`config.mk`:
```
export PLATFORM = asap7
export DESIGN_NAME = mux8cross_1
export DESIGN_NICKNAME = d
export VERILOG_FILES = /design/src/rtl/mux8cross_1.sv
export SDC_FILE = /design/constraint.sdc
export NUM_CORES = 1
export LEC_CHECK = 0
export ABC_AREA = 0
export BUFFER_PORTS_ARGS = -buffer_cell BUFx2_ASAP7_75t_R
export CORE_MARGIN = 2
export CORE_UTILIZATION = 48
export CORNER = BC
export DETAILED_ROUTE_END_ITERATION = 6
export PLACE_DENSITY = 0.84
export SETUP_SLACK_MARGIN = 5.0
export SYNTH_ARGS = -nofsm -noshare
export SYNTH_HDL_FRONTEND = slang
export SYNTH_SLANG_ARGS = --single-unit
```
`constraint.sdc`:
```
# times in ps, capacitances in fF
create_clock -name clk -period 133 [get_ports clk]
set_input_delay 6.65 -clock clk [delete_from_list [all_inputs] [get_ports clk]]
set_output_delay 6.65 -clock clk [all_outputs]
set_load 0.5 [all_outputs]
```
`src/rtl/mux8cross_1.sv`:
```
// Registered 8-to-1 multiplexer whose select is formed as {s0, s1, s2}, with s0 as the MSB.
// Alongside the data it registers a one-hot decode of the select for status and debug.
module mux8cross_1 #(
  parameter int WIDTH = 1
) (
  input  logic             clk,
  input  logic             rst_n,
  input  logic             en,
  input  logic [WIDTH-1:0] a0,
  input  logic [WIDTH-1:0] a1,
  input  logic [WIDTH-1:0] a2,
  input  logic [WIDTH-1:0] a3,
  input  logic [WIDTH-1:0] a4,
  input  logic [WIDTH-1:0] a5,
  input  logic [WIDTH-1:0] a6,
  input  logic [WIDTH-1:0] a7,
  input  logic             s0,
  input  logic             s1,
  input  logic             s2,
  output logic [WIDTH-1:0] y,
  output logic [7:0]       sel_onehot
);

  logic [2:0]       idx_s;
  logic [WIDTH-1:0] mux_s;
  logic [7:0]       onehot_s;

  function automatic logic [7:0] decode3(input logic [2:0] idx);
    logic [7:0] dec;
    case (idx)
      3'd0:    dec = 8'h01;
      3'd1:    dec = 8'h02;
      3'd2:    dec = 8'h04;
      3'd3:    dec = 8'h08;
      3'd4:    dec = 8'h10;
      3'd5:    dec = 8'h20;
      3'd6:    dec = 8'h40;
      3'd7:    dec = 8'h80;
      default: dec = 8'h00;
    endcase
    return dec;
  endfunction

  assign idx_s = {s0, s1, s2};

  // Only the addressed input reaches mux_s, so unknowns on the other inputs cannot leak into y
  always_comb begin
    mux_s    = {WIDTH{1'b0}};
    onehot_s = decode3(idx_s);
    case (idx_s)
      3'd0:    mux_s = a0;
      3'd1:    mux_s = a1;
      3'd2:    mux_s = a2;
      3'd3:    mux_s = a3;
      3'd4:    mux_s = a4;
      3'd5:    mux_s = a5;
      3'd6:    mux_s = a6;
      3'd7:    mux_s = a7;
      default: mux_s = {WIDTH{1'b0}};
    endcase
  end

  // Output registers: async clear, capture on en, otherwise hold
  always_ff @(posedge clk or negedge rst_n) begin
    if (!rst_n) begin
      y          <= {WIDTH{1'b0}};
      sel_onehot <= 8'h00;
    end else if (en) begin
      y          <= mux_s;
      sel_onehot <= onehot_s;
    end else begin
      y          <= y;
      sel_onehot <= sel_onehot;
    end
  end

endmodule

```
Word level (Yosys, flattened, before mapping)
Memories as Yosys holds them, arrays and structs flattened. A register that Yosys moved wholly into a read port is not among the register bits.
Index checks and enable logic that the tools add are counted.
{"block": "totals", "word_cells": 12, "memories": 1, "mem_bits_ro": 64, "in_bits": 14, "output_inout_bits": 9, "regBits": 1}
{"name": "(name not given)", "depth": 8, "word_bits": 8, "read_ports": 1, "rd_clocked_by_memory_dff": 1, "write_ports": 0, "line_no": "30", "rtl": "case (idx)"}
{"block": "op_classes", "n_mux": 1, "n_eq_ne": 7, "n_reduce_logical": 2}
{"op": "equality test 3 bit (second input constant)", "count": 4}
{"op": "case mux 1 bit (8 select lines)", "count": 1}
{"op": "equality test 3 x 2 -> 1 bit (second input constant)", "count": 2}
{"op": "equality test 3 x 1 -> 1 bit (second input constant)", "count": 1}
{"op": "logical NOT 3 bit", "count": 1}
{"op": "logical NOT 1 bit", "count": 1}

Longest topological paths before layout
Gate-level depths: netlist of the first run.
{"block": "logic_depth", "word_depth": 2, "ltp_mapped": 5, "ltp_nobuf": 4}

Worst setup path before layout of the first run
Ideal clock, no wire load.
{"block": "synth_path", "kind": "input-to-reg", "startpoint": "input s0", "endpoint": "register y", "t_arrival_ps": 85.4, "path_slack_ps": 32.9, "required_time_ps": 118.3, "cell_stages": 5, "path_buffers": 1, "setup_time_ps": 14.7, "path_cell_list": "BUFx6f > INVx1 > AND3x1 > AO21x1 > OA31x2"}
{"block": "synth_via", "elab_chain_cells": 2}
{"item": "start, declared", "line_no": "17", "rtl": "input logic s0,"}
{"item": "equality test 3 bit (tied with other cells)", "line_no": "50", "rtl": "case (idx_s)"}
{"item": "case mux 1 bit (8 select lines) *", "line_no": "50"}
{"item": "end signal, assigned", "line_no": "66", "rtl": "y <= {WIDTH{1'b0}};"}
{"item": "end signal, assigned", "line_no": "69", "rtl": "y <= mux_s;"}
{"item": "end signal, assigned", "line_no": "72", "rtl": "y <= y;"}
{"item": "end, declared", "line_no": "20", "rtl": "output logic [WIDTH-1:0] y,"}
Mark *: on every way between the ends. The rest lies on a longest branch, timed or not.
A chain may end at the register's enable or synchronous reset.

Final worst setup path of the first run
{"block": "layout_path", "startpoint": "register sel_onehot[4]", "endpoint": "output sel_onehot[4]"}
{"item": "start, declared", "line_no": "21", "rtl": "output logic [7:0] sel_onehot"}
No word-level cell between the ends.

==> results.yml, run 1 <==
status:
  run_status: "finished clean"
placed_design:
  dp_hpwl_um: 135
  globalplace.congestion: 0.485
  dp_slack_ps: 18.0
  io_buffers: 22
worst_hold_path:
  hp-class: "in -> reg"
  hold_path_end: "sel_onehot[4]$_DFFE_PN0P_"
  worstHoldStart: "en"
  holdPathStages: 3
critical_path:
  crit_chain: "INVx1, BUFx2"
  path_max_fanout: 2
  max_stage_delay_ps: 46
  critPathLaunchType: "register"
  cp.arrival_ps: 97
  crit_type: "reg -> out"
  rrSetupSlack_ps: 41
  crit_path_end_kind: "primary output"
  r2r.worst_path.cells: 2
  r2r_start: "y$_DFFE_PN0P_"
  path_buf_inv: 2
  timing.rr.end: "y$_DFFE_PN0P_"
  path_delay_family: "flip-flops"
  crit_required_ps: 126
  slowest_stage: "DFFASRHQNx1"
global_routing:
  grt_pass1_wl_um: 249
  grt_remaining_overflow: 0
  track_usage: 0.0298
  grt_max_degree: 10
  grt_pass1_vias: 591
final_layout:
  multi_input_area_sq_um: 3.25
  seqCellArea_sq_um: 3.41
  n_antenna_cell: 0
  finish.net_count: 108
  fillers: 89
  drive_above_1_share: 0.376
  area_growth_pct: 38.9
sta:
  slew_headroom: 0.906
  setup_ws_ps: 29.7
  finalHoldViolCount: 0
  drv_slew: 0
  max_slew.worst_pin.slew_ps: 30.2
  setup_viol: 0
  setup_tns_ps: 0
  clock_skew_ps: 0
  min_period_ps: 103
  rsz0062_at_grt: "no"
  period_share: 0.777
  fmax_mhz: 9680
clock_network:
  path_clk_slew_ps: 12
  clk_latency_ps: 28
  clock-root-buffer: "BUFx2"
  numCtsBuffers: 3
  cts_setup_buffers: 0
  htreeDepth: 1
  cts_resized: 0
  cts_tree: "built"
  cts_max_path_buffers: 2
  clock-sinks: 9
synth:
  netlist_area_sq_um: 7.73
  ys_ff_latch: 9
  synth_cells: 58
  synth_seq_area_share: 0.442
  synth.distinct_cells: 15
  postSynthAreaPerCell_sq_um: 0.133
  yosys_warnings: 1
floorplan:
  initial_core_util: 0.519
  die_width_um: 8.01
  die_area_sq_um: 64.2
  core_sq_um: 14.9
  ios: 23
  fp-row-count: 14
  die_h_um: 8.01
job:
  drv_cap: 0
power_and_ir_drop:
  p_leak_uw: 0.00478
  power_density_nw_per_um2: 19700
  ir_drop_mv: 4.36
route:
  vias_per_cell: 4.74
  wire_per_inst_um: 1.24
  remaining_drc_errors: 0
  ant_nets: 0
  dr.first_iter.drc_count: 32
  routed_wl_um: 150
  via_count: 573
  dr.pass1.iters: 2
==> kinds of logic after synthesis <==
logic type,after synthesis,synth area share
AO/OA/AOI/OAI,15,0.232
buffers and inverters,18,0.132
flip-flops,9,0.442
other,1,0.00566
AND/OR/NAND/NOR,15,0.189
==> power by group <==
group	internal, uW	total (uW)	switching [uW]
Clock	39.7	73.1	33.3
Combinational	29.5	58.1	28.5
Sequential	75.9	80.4	4.48
Total	145	211	66.4
==> metrics by stage <==
step	std cells	instance area, sq um	hold slack, ps	power [uW]	utilization
floorplan	66	8.08	-10.3	119	-
global placement	114	10.2	11.8	138	0.686
detailed placement	114	10.2	11.8	139	0.686
CTS	121	10.7	1.89	212	0.720
global route	121	10.7	2.50	219	0.720
finish	121	10.7	2.45	211	0.720
==> worst max path at each step <==
stage	start	to	cells after the start
floorplan	s0	y$_DFFE_PN0P_	5
global placement	s2	y$_DFFE_PN0P_	5
detailed placement	s0	y$_DFFE_PN0P_	5
CTS	sel_onehot[4]$_DFFE_PN0P_	sel_onehot[4]	2
global route	sel_onehot[3]$_DFFE_PN0P_	sel_onehot[3]	2
finish	sel_onehot[4]$_DFFE_PN0P_	sel_onehot[4]	2
==> cells in the mapped netlist <==
| master | instances | share of area |
|---|---|---|
| NOR2x1 | 2 | 0.023 |
| INVx1 | 15 | 0.085 |
| TIEHIx1 | 1 | 0.0057 |
| AND2x2 | 2 | 0.023 |
| NAND2x1 | 4 | 0.045 |
| OA31x2 | 1 | 0.028 |
| AO22x2 | 1 | 0.019 |
| BUFx6f | 2 | 0.038 |
| OAI22x1 | 5 | 0.094 |
| AO21x1 | 8 | 0.091 |
| AND4x1 | 4 | 0.053 |
| BUFx2 | 1 | 0.0094 |
| OR2x6 | 1 | 0.023 |
| DFFASRHQNx1 | 9 | 0.44 |
| AND3x1 | 2 | 0.023 |
==> placed cells by master (no fill, tap or decap), drive strengths merged <==
| master | count |
|---|---|
| AND2 | 2 |
| AND3 | 2 |
| AND4 | 4 |
| AO21 | 8 |
| AO22 | 1 |
| BUF | 30 |
| DFFASRHQN | 9 |
| INV | 15 |
| NAND2 | 4 |
| NOR2 | 2 |
| OA31 | 1 |
| OAI22 | 5 |
| OR2 | 1 |
| TIEHI | 9 |
==> registers in the layout (all words and copies together) (netlist names) <==
register	flops
sel_onehot	8
y	1
==> timing repair <==
item,in CTS,in global routing
setup endpoints to repair,0,0
hold buffers,3,0
endpoints found under the hold margin,9,0
==> worst register-to-register path, stage by stage, from the launching register on <==
cell,delay (ps)
DFFASRHQNx1,45
NAND2x1,13
OA31x2,21
==> routing by layer <==
layer / wire, um / track usage / share of wire / vias up
M6: 0 / 0 / 0 / 0
M4: 21 / 0.0180 / 0.14 / 11
M2: 51 / 0.0492 / 0.34 / 281
M5: 9 / 0.0226 / 0.060 / 0
M1: - / - / - / 247
M3: 66 / 0.0573 / 0.44 / 34
M7: 0 / 0 / 0 / -
==> layout make-up <==
| cell class | instances | share of cell area |
|---|---|---|
| tap | 28 | 0.0761 |
| clock buffer | 4 | 0.0272 |
| multi-input combinational | 30 | 0.303 |
| tie | 9 | 0.0367 |
| sequential | 9 | 0.318 |
| inverter | 15 | 0.0611 |
| timing repair buffer | 26 | 0.178 |
(Power assumes the default switching activity.)
==> inputs of run 2 (changes only) <==
Clock period 133 ps to 100 ps, I/O delays scaled along.
==> run 2 against run 1 <==
  * The flow now finishes with violations (negative setup slack)
  * Register-to-register slack worse by 35 ps
  * Sequential cell count stayed put
  * Critical path depth stayed put
  * Design area is 18% higher
  * Power is 48% higher
  * Routed wire length is 30% higher
  * Sequential share of layout area is 4.7 points lower
  * Largest cell class is now non-clock buffers
  * Largest power group is now combinational cells
==> results.yml, run 2 (same netlist as run 1, synthesis figures left out) <==
status:
  run_status: "finished with violations"
  violations: "negative setup slack"
sta:
  period_share: 1.02
  slew_headroom: 0.904
  setup_tns_ps: -1.89
  max_slew.worst_pin.slew_ps: 30.8
  drv_slew: 0
  setup_ws_ps: -1.89
  setup_viol: 1
  min_period_ps: 102
  finalHoldViolCount: 0
  clock_skew_ps: 0
  fmax_mhz: 9810
  rsz0062_at_grt: "yes"
placed_design:
  dp_hpwl_um: 145
  io_buffers: 22
  globalplace.congestion: 0.508
route:
  dr.pass1.iters: 2
  vias_per_cell: 4.91
  via_count: 688
  routed_wl_um: 195
  dr.first_iter.drc_count: 19
  ant_nets: 0
  wire_per_inst_um: 1.39
  remaining_drc_errors: 0
global_routing:
  track_usage: 0.0355
  grt_remaining_overflow: 0
  grt_max_degree: 10
  grt_pass1_vias: 673
  grt_pass1_wl_um: 305
final_layout:
  largest-register: "sel_onehot"
  n_antenna_cell: 0
  finish.net_count: 127
  fin_util: 0.846
  fillers: 69
  layout_commonest_cell: "BUFx3"
  largest_reg_flops: 8
  final_cell_mix: "BUFx3, BUFx2, INVx1, DFFASRHQNx1, TIEHIx1"
  area_growth_pct: 63.2
  top_regs: "sel_onehot (8), y (1)"
  drive_above_1_share: 0.500
power_and_ir_drop:
  ir_drop_mv: 8.56
  total_power_uw: 314
  p_leak_uw: 0.00696
  power_density_nw_per_um2: 24900
floorplan:
  die_area_sq_um: 64.2
  core_sq_um: 14.9
  die_h_um: 8.01
  fp-row-count: 14
  die_width_um: 8.01
  initial_core_util: 0.519
  ios: 23
clock_network:
  clk_latency_ps: 28
  clock-root-buffer: "BUFx2"
  cts_max_path_buffers: 2
  numCtsBuffers: 3
  path_clk_slew_ps: 13
  clock-sinks: 9
  cts_tree: "built"
  htreeDepth: 1
critical_path:
  crit_required_ps: 95
  crit_path_end_kind: "primary output"
  timing.rr.end: "sel_onehot[1]$_DFFE_PN0P_"
  r2r_start: "sel_onehot[1]$_DFFE_PN0P_"
  crit_chain: "INVx1, BUFx3"
  rrSetupSlack_ps: 7
  max_stage_delay_ps: 46
  crit_type: "reg -> out"
  r2r.worst_path.cells: 3
  slowest_stage: "DFFASRHQNx1"
  crit_path_end: "y"
  cp-startpoint: "y$_DFFE_PN0P_"
  cp.arrival_ps: 97
  critPathLaunchType: "register"
  path_max_fanout: 2
worst_hold_path:
  hp-class: "in -> reg"
  worstHoldStart: "en"
job:
  drv_cap: 0
[run 2: cell count changes in the layout (fill, tap and decap cells not counted), sizes merged]
| cell | change |
|---|---|
| BUF | +19 |
[run 2: cell type report]
type                            instances  area [sq um]  area share
Clock buffer                            4         0.292      0.0231
Inverter                               15         0.685      0.0543
Sequential cell                         9          3.41       0.271
Multi-Input combinational cell         30          3.25       0.258
Tie cell                                9         0.394      0.0312
Tap cell                               28         0.816      0.0647
Timing Repair Buffer                   45          3.76       0.298
[run 2: power breakdown]
part	internal [uW]	switching, uW
Sequential	101	5.16
Combinational	62.4	46.4
Clock	52.9	46.2
Total	216	97.8
[run 2: through the flow]
stage / instance area [sq um] / hold WS, ps / instances / setup slack [ps]
final: 12.6 / 3.94 / 140 / -1.89
after global routing: 12.6 / 4.56 / 140 / -4.32
after CTS: 12.4 / 4.01 / 138 / -1.30
after detailed placement: 11.0 / 10.1 / 123 / -9.36
after global placement: 11.0 / 10.2 / 123 / -7.95
after floorplan: 8.22 / -11.9 / 66 / 4.34
[run 2: metal layers]
layer	part of all wire	GRT usage	up-vias	wire length, um
M1	-	-	285	-
M2	0.34	0.0649	352	66
M3	0.53	0.0742	42	103
M4	0.082	0.0118	9	16
M5	0.041	0.0213	0	8
M6	0	0	0	0
M7	0	0	-	0
[run 2: how the worst min path moves through the flow]
stage	to	cells past startpoint	slack [ps]
2_1_floorplan	sel_onehot[0]$_DFFE_PN0P_	0	-12
3_3_place_gp	sel_onehot[7]$_DFFE_PN0P_	1	10
3_5_place_dp	sel_onehot[4]$_DFFE_PN0P_	1	10
4_1_cts	sel_onehot[2]$_DFFE_PN0P_	3	4
5_1_grt	sel_onehot[2]$_DFFE_PN0P_	3	5
6_report	sel_onehot[2]$_DFFE_PN0P_	3	4
[run 2: timing repair]
| item | 4_1_cts | 5_1_grt |
|---|---|---|
| endpoints found under the hold margin | 9 | 0 |
| hold buffers | 3 | 0 |
| setup buffers | 8 | 2 |
| endpoints found under the setup margin | 9 | 11 |
| resized for setup | 9 | 1 |
[run 2: worst max-delay path: cells and delay by family (launching register included)]
kind	cells	cell delay (ps)
DFF	1	46
buffers and inverters	2	23
==> inputs of run 3 (changes only) <==
Settings changed: CTS_BUF_LIST set to BUFx16f_ASAP7_75t_R, PLACE_DENSITY 0.84 to not set, PLACE_DENSITY_LB_ADDON set to 0.1.
==> run 3 against run 2 <==
  * Core utilization increased by 3.7 points
  * Die area stayed put
  * Clock power grew to 3.5 times the previous value
  * Clock skew unchanged
  * The flow now finishes without violations
  * Combinational power hardly changed
  * Non-clock buffer count decreased by 2
  * Critical endpoint unchanged
==> results.yml, run 3 (same netlist as run 1, synthesis figures left out) <==
status:
  run_status: "finished clean"
sta:
  rsz0062_at_grt: "yes"
  slew_headroom: 0.902
  min_period_ps: 99.0
  finalHoldViolCount: 0
  clock_skew_ps: 0
  max_slew.worst_pin.slew_ps: 31.5
  fmax_mhz: 10100
  drv_slew: 0
  period_share: 0.990
  setup_viol: 0
critical_path:
  max_stage_delay_ps: 43
  path_delay_family: "flip-flops"
  critPathLaunchType: "register"
  crit_type: "reg -> out"
  crit_path_end_kind: "primary output"
  r2r_start: "sel_onehot[1]$_DFFE_PN0P_"
  crit_chain: "INVx1, BUFx3"
  slowest_stage: "DFFASRHQNx1"
  cp.arrival_ps: 94
  crit_required_ps: 95
  path_buf_inv: 2
  path_max_fanout: 2
  cp-startpoint: "y$_DFFE_PN0P_"
global_routing:
  use_m4: 0.0149
  grt_pass1_vias: 669
  track_usage: 0.0383
  use_m2: 0.0752
  grt_pass1_wl_um: 319
  grtUsagem3: 0.0784
  grt_max_degree: 10
  busiest_layer: "M3"
  grt_remaining_overflow: 0
floorplan:
  fp-row-count: 14
  initial_core_util: 0.519
  die_area_sq_um: 64.2
  core_sq_um: 14.9
  die_h_um: 8.01
  ios: 23
  die_width_um: 8.01
clock_network:
  clock-root-buffer: "BUFx16f"
  cts_max_path_buffers: 2
  clock-sinks: 9
  numCtsBuffers: 3
  htreeDepth: 1
  cts_tree: "built"
  clk_latency_ps: 27
  path_clk_slew_ps: 6
power_and_ir_drop:
  p_leak_uw: 0.00759
  ir_drop_mv: 16.9
  power_density_nw_per_um2: 42800
  total_power_uw: 564
route:
  dr.first_iter.drc_count: 29
  dr.pass1.iters: 2
  routed_wl_um: 241
  remaining_drc_errors: 0
  via_count: 750
  ant_nets: 0
  wire_per_inst_um: 1.75
  vias_per_cell: 5.43
placed_design:
  placed_cell_area_sq_um: 11.1
  dp_hpwl_um: 150
  globalplace.congestion: 0.521
  io_buffers: 22
job:
  drv_cap: 0
final_layout:
  top_regs: "sel_onehot (8), y (1)"
  area_growth_pct: 70.4
  finish.net_count: 125
  n_antenna_cell: 0
  final_area_sq_um: 13.2
  layout_commonest_cell: "BUFx3"
  largest_reg_flops: 8
  final_cell_mix: "BUFx3, BUFx2, INVx1, DFFASRHQNx1, TIEHIx1"
  largest-register: "sel_onehot"
  drive_above_1_share: 0.482
  fillers: 67
worst_hold_path:
  hp-class: "in -> async"
==> run 3: layout make-up <==
cell class	count	area, sq um	share of cell area
timing repair buffer	43	3.60	0.274
sequential	9	3.41	0.259
multi-input combinational	30	3.25	0.247
clock buffer	3	0.962	0.0731
tap	28	0.816	0.0620
inverter	15	0.685	0.0520
tie	9	0.394	0.0299
clock inverter	1	0.0437	0.00332
==> run 3: per-layer routing <==
| layer | up-vias | wire length (um) |
|---|---|---|
| M1 | 281 | - |
| M2 | 401 | 88 |
| M4 | 9 | 22 |
| M3 | 59 | 123 |
| M5 | 0 | 6 |
| M7 | - | 0 |
| M6 | 0 | 0 |
==> run 3: worst paths after layout <==
path | end | slack [ps] | cells past startpoint
worst max-delay path | y | 1 | 2
worst min-delay path | sel_onehot[2]$_DFFE_PN0P_ | 2 | 3
worst max register to register | sel_onehot[1]$_DFFE_PN0P_ | 6 | 3
worst min register to register | sel_onehot[5]$_DFFE_PN0P_ | 49 | 2
max in group asynchronous | sel_onehot[1]$_DFFE_PN0P_ | 88 | 3
min in group clk | sel_onehot[1]$_DFFE_PN0P_ | 3 | 2
==> run 3: what timing repair did <==
item	4_1_cts	5_1_grt
setup endpoints to repair	6	9
hold buffers	2	0
hold endpoints to repair	9	0
gates resized for setup	2	7
setup buffers	5	4
==> run 3: worst min-delay path, delay by kind of cell <==
family	cells	cell delay [ps]
buffers and inverters	3	43
==> run 3: where the power goes <==
part / switching [uW] / internal (uW) / leakage (uW) / total, uW
sequential: 5.41 / 102 / 0.000958 / 107
clock: 72.8 / 275 / 0.000995 / 348
combinational: 48.2 / 60.7 / 0.00564 / 109
total: 126 / 437 / 0.00759 / 564
==> run 3: metrics by stage <==
stage | setup slack [ps] | TNS [ps] | utilization | cells | hold WS [ps]
after floorplan | 4.34 | 0 | - | 66 | -11.9
after global placement | -8.13 | -8.13 | 0.745 | 123 | 10.0
after detailed placement | -8.89 | -8.89 | 0.745 | 123 | 9.97
after CTS | 2.92 | 0 | 0.853 | 134 | 0.0991
after global routing | -1.22 | -1.22 | 0.884 | 138 | 1.99
final | 1.04 | 0 | 0.884 | 138 | 2.49
